==> src/rtl/istate_bank_if.sv <==
// istate_bank_if: access, privilege-level and save/restore signals of the internal-state bank
interface istate_bank_if #(
    parameter int DATA_W = 64,
    parameter int ADDR_W = 6,
    parameter int PL_W   = 4
);
    logic              wr_en;
    logic [ADDR_W-1:0] wr_addr;
    logic [DATA_W-1:0] wr_data;
    logic [ADDR_W-1:0] rd1_addr;
    logic [DATA_W-1:0] rd1_out;
    logic [ADDR_W-1:0] rd2_addr;
    logic [DATA_W-1:0] rd2_out;
    logic              wr_pl_en;
    logic [PL_W-1:0]   wr_pl_data;
    logic [PL_W-1:0]   rd_pl_out;
    logic              save_req;
    logic              restore_req;
    logic              busy;
    logic              done;
    logic              wr_err;
    modport master (
        output wr_en, wr_addr, wr_data, rd1_addr, rd2_addr, wr_pl_en, wr_pl_data, save_req, restore_req,
        input  rd1_out, rd2_out, rd_pl_out, busy, done, wr_err
    );
    modport slave (
        input  wr_en, wr_addr, wr_data, rd1_addr, rd2_addr, wr_pl_en, wr_pl_data, save_req, restore_req,
        output rd1_out, rd2_out, rd_pl_out, busy, done, wr_err
    );
endinterface

==> src/rtl/istate_bank.sv <==
// istate_bank: internal-state register bank with shadow save/restore sequencer; ISTATE_BYPASS_EN adds same-cycle write-to-read bypass
module istate_bank #(
    parameter int DATA_W   = 64,
    parameter int NUM_REGS = 8,
    parameter int ADDR_W   = 6,
    parameter int PL_W     = 4
) (
    input logic          clk,
    input logic          rst,
    istate_bank_if.slave bus
);
    localparam int IDX_W = $clog2(NUM_REGS);
    typedef enum logic [1:0] {IDLE, SAVE, RESTORE, FIN} state_t;
    state_t            state, state_nxt;
    logic [IDX_W-1:0]  idx;
    logic [DATA_W-1:0] live [NUM_REGS];
    logic [DATA_W-1:0] shadow [NUM_REGS];
    logic [PL_W-1:0]   pl, pl_sh;
    logic [DATA_W-1:0] rd1_q, rd2_q;
    logic              idle, wr_ok, pl_ok, start_save, start_rest, last, wr_err_q;

    function automatic logic in_range(logic [ADDR_W-1:0] a);
        return a != '0 && 32'(a) < NUM_REGS;
    endfunction

    assign idle       = state == IDLE;
    assign wr_ok      = bus.wr_en && idle && in_range(bus.wr_addr);
    assign pl_ok      = bus.wr_pl_en && idle;
    assign start_save = idle && bus.save_req;
    assign start_rest = idle && bus.restore_req && !bus.save_req;
    assign last       = idx == IDX_W'(NUM_REGS - 1);
    assign rd1_q      = in_range(bus.rd1_addr) ? live[bus.rd1_addr[IDX_W-1:0]] : '0;
    assign rd2_q      = in_range(bus.rd2_addr) ? live[bus.rd2_addr[IDX_W-1:0]] : '0;
    assign bus.wr_err = wr_err_q;
`ifdef ISTATE_BYPASS_EN
    assign bus.rd1_out   = wr_ok && bus.rd1_addr == bus.wr_addr ? bus.wr_data : rd1_q;
    assign bus.rd2_out   = wr_ok && bus.rd2_addr == bus.wr_addr ? bus.wr_data : rd2_q;
    assign bus.rd_pl_out = pl_ok ? bus.wr_pl_data : pl;
`else
    assign bus.rd1_out   = rd1_q;
    assign bus.rd2_out   = rd2_q;
    assign bus.rd_pl_out = pl;
`endif

    // sequencer state register
    always_ff @(posedge clk) begin
        state <= rst ? IDLE : state_nxt;
    end

    // sequencer next state and status outputs; save wins over restore
    always_comb begin
        state_nxt = state;
        bus.busy  = !idle;
        bus.done  = state == FIN;
        case (state)
            IDLE:          state_nxt = start_save ? SAVE : start_rest ? RESTORE : IDLE;
            SAVE, RESTORE: state_nxt = last ? FIN : state;
            default:       state_nxt = IDLE;
        endcase
    end

    // live/shadow/pl storage, one entry copied per sequencer cycle, dropped-write flag
    always_ff @(posedge clk) begin
        if (rst) begin
            for (int i = 0; i < NUM_REGS; i++) begin
                live[i]   <= '0;
                shadow[i] <= '0;
            end
            pl       <= '0;
            pl_sh    <= '0;
            idx      <= '0;
            wr_err_q <= 1'b0;
        end else begin
            wr_err_q <= bus.wr_en && !wr_ok;
            if (wr_ok) live[bus.wr_addr[IDX_W-1:0]] <= bus.wr_data;
            if (start_save) pl_sh <= pl;
            pl <= start_rest ? pl_sh : pl_ok ? bus.wr_pl_data : pl;
            if (start_save || start_rest) idx <= IDX_W'(1);
            else if (!last && (state == SAVE || state == RESTORE)) idx <= idx + IDX_W'(1);
            if (state == SAVE) shadow[idx] <= live[idx];
            if (state == RESTORE) live[idx] <= shadow[idx];
        end
    end
endmodule

==> src/flat_wrapper.sv <==
// flat-port wrapper written by rule: the top's interface ports become plain ports
module istate_bank_flat 
#(
    parameter int DATA_W   = 64,
    parameter int NUM_REGS = 8,
    parameter int ADDR_W   = 6,
    parameter int PL_W     = 4
)
  (clk, rst, bus_wr_en, bus_wr_addr, bus_wr_data, bus_rd1_addr, bus_rd2_addr, bus_wr_pl_en, bus_wr_pl_data, bus_save_req, bus_restore_req, bus_rd1_out, bus_rd2_out, bus_rd_pl_out, bus_busy, bus_done, bus_wr_err);
  istate_bank_if #(.DATA_W(DATA_W), .ADDR_W(ADDR_W), .PL_W(PL_W)) bus_i ();
  input logic clk;
  input logic rst;
  input wire logic [$bits(bus_i.wr_en)-1:0] bus_wr_en;
  input wire logic [$bits(bus_i.wr_addr)-1:0] bus_wr_addr;
  input wire logic [$bits(bus_i.wr_data)-1:0] bus_wr_data;
  input wire logic [$bits(bus_i.rd1_addr)-1:0] bus_rd1_addr;
  input wire logic [$bits(bus_i.rd2_addr)-1:0] bus_rd2_addr;
  input wire logic [$bits(bus_i.wr_pl_en)-1:0] bus_wr_pl_en;
  input wire logic [$bits(bus_i.wr_pl_data)-1:0] bus_wr_pl_data;
  input wire logic [$bits(bus_i.save_req)-1:0] bus_save_req;
  input wire logic [$bits(bus_i.restore_req)-1:0] bus_restore_req;
  output wire logic [$bits(bus_i.rd1_out)-1:0] bus_rd1_out;
  output wire logic [$bits(bus_i.rd2_out)-1:0] bus_rd2_out;
  output wire logic [$bits(bus_i.rd_pl_out)-1:0] bus_rd_pl_out;
  output wire logic [$bits(bus_i.busy)-1:0] bus_busy;
  output wire logic [$bits(bus_i.done)-1:0] bus_done;
  output wire logic [$bits(bus_i.wr_err)-1:0] bus_wr_err;
  assign bus_i.wr_en = bus_wr_en;
  assign bus_i.wr_addr = bus_wr_addr;
  assign bus_i.wr_data = bus_wr_data;
  assign bus_i.rd1_addr = bus_rd1_addr;
  assign bus_i.rd2_addr = bus_rd2_addr;
  assign bus_i.wr_pl_en = bus_wr_pl_en;
  assign bus_i.wr_pl_data = bus_wr_pl_data;
  assign bus_i.save_req = bus_save_req;
  assign bus_i.restore_req = bus_restore_req;
  assign bus_rd1_out = bus_i.rd1_out;
  assign bus_rd2_out = bus_i.rd2_out;
  assign bus_rd_pl_out = bus_i.rd_pl_out;
  assign bus_busy = bus_i.busy;
  assign bus_done = bus_i.done;
  assign bus_wr_err = bus_i.wr_err;
  istate_bank #(.DATA_W(DATA_W), .NUM_REGS(NUM_REGS), .ADDR_W(ADDR_W), .PL_W(PL_W)) u_core (.clk(clk), .rst(rst), .bus(bus_i));
endmodule
==> config.mk <==
export PLATFORM = ihp-sg13g2
export DESIGN_NAME = istate_bank_flat
export DESIGN_NICKNAME = d
export VERILOG_FILES = /design/src/rtl/istate_bank_if.sv /design/src/rtl/istate_bank.sv /design/src/flat_wrapper.sv
export SDC_FILE = /design/constraint.sdc
export NUM_CORES = 2
export LEC_CHECK = 0
export BUFFER_PORTS_ARGS = -buffer_cell sg13g2_buf_2
export CAP_MARGIN = 20
export CORE_MARGIN = 20
export CORE_UTILIZATION = 49
export DETAILED_ROUTE_END_ITERATION = 16
export PLACE_DENSITY = 0.78
export SYNTH_ARGS = -nofsm -noshare
export SYNTH_HDL_FRONTEND = slang
export SYNTH_SLANG_ARGS = --single-unit
==> constraint.sdc <==
create_clock -name clk -period 1.4 [get_ports clk]
set_input_delay 0.07 -clock clk [delete_from_list [all_inputs] [get_ports clk]]
set_output_delay 0.07 -clock clk [all_outputs]
set_load 0.02 [all_outputs]
==> impl_metrics.py <==
metrics = {
    "status": {
        "run_status": "finished with violations",
        "violations_in_the_final_reports": "fanout limit, setup timing",
    },
    "grt": {
        "largest_net_degree_at_the_start_of_global_routing": 17,
        "grt_util_all_layers_pct": 15.3,
        "grt_util_metal2_pct": 36.4,
        "antenna_found_initial": 1,
        "grt_pass1_wl_um": 471000,
        "globalRouteOverflowTotal": 0,
        "first_global_vias": 55588,
        "grt.busiest_layer": "Metal2",
        "globalRoutemetal3Util_pct": 24.0,
        "use_metal4_pct": 2.22,
    },
    "sta": {
        "max_clock_freq_mhz": 581,
        "timing.clock.skew_ps": 15.2,
        "final.setup.worst_slack_ps": -321,
        "timing.final.max_slew_violations": 0,
        "setup-violations-final": 1020,
        "fin_worst_hold_slack_ps": 64.0,
        "period_needed_ps": 1720,
        "max_slew_margin_vs_limit_pct": 86.7,
        "fin_hold_viols": 0,
        "fanout_violations": 1,
        "finalCritPeriodShare_pct": 123,
        "rsz0062_at_grt": "yes",
        "worstMarginPinSlew_ps": 333,
    },
    "detailed_routing": {
        "drt-metal2-wl_um": 160000,
        "routed-wl-metal3_um": 148000,
        "drc": 0,
        "wl_metal4_um": 48000,
        "route.detailed.vias_per_inst": 7.23,
        "wl_per_cell_um": 42.8,
        "drt_first_pass_iters": 7,
        "detailroute.via_count": 60429,
        "dr.first_iter.drc_count": 6522,
        "route.antenna.remaining_nets": 0,
        "postRouteWirelength_um": 358000,
    },
    "floorplanning": {
        "die_area_sq_um": 267000,
        "taps": 0,
        "starting_density_of_the_core_pct": 49.5,
        "design.core.area_sq_um": 225000,
        "io_pins": 227,
        "chipWidth_um": 517,
        "fp.dieH_um": 517,
        "placementRows": 125,
    },
    "critical_path": {
        "cell_repeated_most_along_the_worst_path": "buf_8",
        "timing.critical_path.arrival_ps": 2000,
        "regToRegSetupSlack_ps": -320,
        "crit_path_cell_trace": "buf_8 > buf_8 > or2_2 > buf_8 > buf_16 > o21ai_1 > a221oi_1 > buf_2 > a22oi_1 > buf_4 > mux2_1",
        "crit_path_max_incr_delay_ps": 210,
        "cpLargestDelayFamily": "buffers and inverters",
        "timing.reg2reg.worst_path_depth": 11,
        "worstPathBufferInverterCount": 6,
        "setup.worst_path.start_class": "register",
        "cp_slowest_cell": "dfrbpq_2",
        "timing.critical_path.to_type": "register",
        "reg2reg_to": "u_core.live[6][7]$_SDFFCE_PN0P_",
        "max_fanout_on_critical_path": 7,
        "required_ps": 1680,
        "worst-setup-path-type": "reg2reg",
        "rr_startpoint": "u_core.idx[0]$_SDFFE_PP0P_",
    },
    "placed_design": {
        "postPlaceCellArea_sq_um": 133000,
        "place_hpwl_um": 232000,
        "dp_worst_setup_slack_ps": -665,
        "globalplace.congestion": 0.513,
        "placed_instances": 7945,
        "placement.io_buffers": 226,
    },
    "clock_tree": {
        "ctsRootBufferMaster": "buf_16",
        "tritoncts": "done",
        "tritoncts.num_buffers": 179,
        "cts_num_sinks": 1038,
        "cts-root-to-sink-buffers": 4,
        "worst_setup_hold_path_clk_slew_ps": 30,
        "htreeDepth": 5,
        "clk_latency_ps": 420,
    },
    "worst_hold_path": {
        "holdCritStartpoint": "bus_wr_data[19]",
        "timing.hold.worst.class": "in2reg",
        "timing.hold.worst_path_depth": 4,
        "hold-path-endpoint": "u_core.live[5][19]$_SDFFCE_PN0P_",
    },
    "logic_synthesis": {
        "synth.yosys.seq_area_share_pct": 45.7,
        "synth_comb_area_leader": "multiplexers",
        "synth.yosys.warnings": 1,
        "synth_top_cell_area_share_pct": 45.7,
        "yosys_register_bits": 1038,
        "synth.distinct_cells": 35,
        "synth-simple-area-share_pct": 15.5,
        "area_fraction_in_compound_gates_after_synthesis_pct": 10.0,
        "netlist.top_cell.by_area": "dfrbpq_1",
        "synthTopCellsByArea": "dfrbpq_1 46%, mux4_1 13%, mux2_1 9.4%",
        "yosys-mux-area-fraction_pct": 22.5,
        "dominantRegCellSynth": "dfrbpq_1",
        "synth_area_sq_um": 111000,
        "synth_xor_area_share_pct": 0,
        "post_synth.cell_area_avg_sq_um": 18.5,
        "synth_cells": 6035,
    },
    "final_layout": {
        "antenna-diode-count": 0,
        "final_common_cell": "tiehi",
        "finalInstanceArea_sq_um": 150000,
        "areaGrowthSynthToFinish_pct": 35.0,
        "finish.cell_count_without_fillers": 8361,
        "layout_cell_share_with_drive_strength_beyond_1_pct": 19.1,
        "fin_nets": 8452,
        "layout.cells.most_common_list": "1038 x tiehi, 1032 x dfrbpq_1, 894 x nand2_1, 746 x o21ai_1, 631 x buf_1",
    },
    "pwr": {
        "ir_worst_vdd_uv": 22900,
        "power_density_nw_per_um2": 511,
        "power_leakage_nw": 6240,
    },
    "job": {
        "drv.max_cap_violation_count": 0,
    },
}
tightest hold or removal path, cell delays in order:
cell and delay, ps:
buf_2 80, o21ai_1 90, buf_4 110, o21ai_1 70
worst max-delay path by stage:
stage | start | end | slack, ps | cells past startpoint
after floorplan | u_core.state[1]$_SDFFE_PP0P_ | u_core.live[0][13]$_SDFFCE_PN0P_ | -20 | 12
after global placement | rst | u_core.idx[1]$_SDFFE_PP0P_ | -250 | 10
after detailed placement | u_core.idx[0]$_SDFFE_PP0P_ | u_core.shadow[2][39]$_SDFFCE_PN0P_ | -660 | 12
final | u_core.idx[0]$_SDFFE_PP0P_ | u_core.live[6][7]$_SDFFCE_PN0P_ | -320 | 11
after CTS | u_core.idx[0]$_SDFFE_PP0P_ | u_core.live[4][39]$_SDFFCE_PN0P_ | -100 | 10
after global routing | u_core.idx[0]$_SDFFE_PP0P_ | u_core.shadow[0][29]$_SDFFCE_PN0P_ | -380 | 13
final cells by class:
class	count	area (sq um)
fillers	8883	74700
clock inverters	1	7.26
repair buffers	1833	29000
clock buffers	181	8210
inverters	67	392
tie cells	1038	7530
flip-flops and latches	1038	50900
multi-input cells	4203	54200
power breakdown:
| part | switching, mW | total [mW] | internal (mW) |
|---|---|---|---|
| combinational | 3.48 | 7.23 | 3.74 |
| sequential | 0.148 | 40.6 | 40.5 |
| clock | 10.1 | 28.9 | 18.8 |
| total | 13.7 | 76.7 | 63.0 |
layer usage:
metal,share of wire (%),vias to the layer above
Metal1,-,26103
Metal2,45,28818
Metal3,41,5294
Metal4,13,214
Metal5,0.63,-
registers in the layout, indices dropped and copies added, names as in the netlist:
| signal | cells |
|---|---|
| u_core.bus.rd_pl_out | 4 |
| u_core.state | 2 |
| u_core.pl_sh | 4 |
| u_core.live | 512 |
| u_core.shadow | 512 |
| u_core.bus.wr_err | 1 |
| u_core.idx | 3 |
timing repair:
action	4_1_cts	5_1_grt
setup endpoints to repair	1037	1072
setup buffers	138	107
gates resized for setup	536	253
pin swaps	180	122
hold buffers	26	1
hold endpoints to repair	111	1
cells in the mapped netlist (all sizes together) (45+ instances only):
master and count:
dfrbpq 1038, nand2 1015, o21ai 746, buf 726, mux2 576, nor2b 472
mux4 382, nand3 227, a21oi 222, nand2b 182, a22oi 113, inv 67
a221oi 51, nor2 45
stage by stage:
step	total power, mW	utilization (%)	setup TNS (ps)
floorplan	44.4	-	-865
global placement	46.6	59.3	-114420
detailed placement	46.7	59.3	-138520
CTS	75.3	65.5	-20000
global route	77.6	66.8	-193770
finish	76.7	66.8	-141800
kinds of logic (layout without fill, tap and decap cells):
group                  Yosys count  after routing
and+or+nand+nor               2082           2082
AOI/OAI and AO/OA             1163           1163
DFF                           1038           1038
muxes                          958            958
buffers and inverters          793           2082
other                            1           1038
Note: power is estimated with default switching activity, not from simulation.
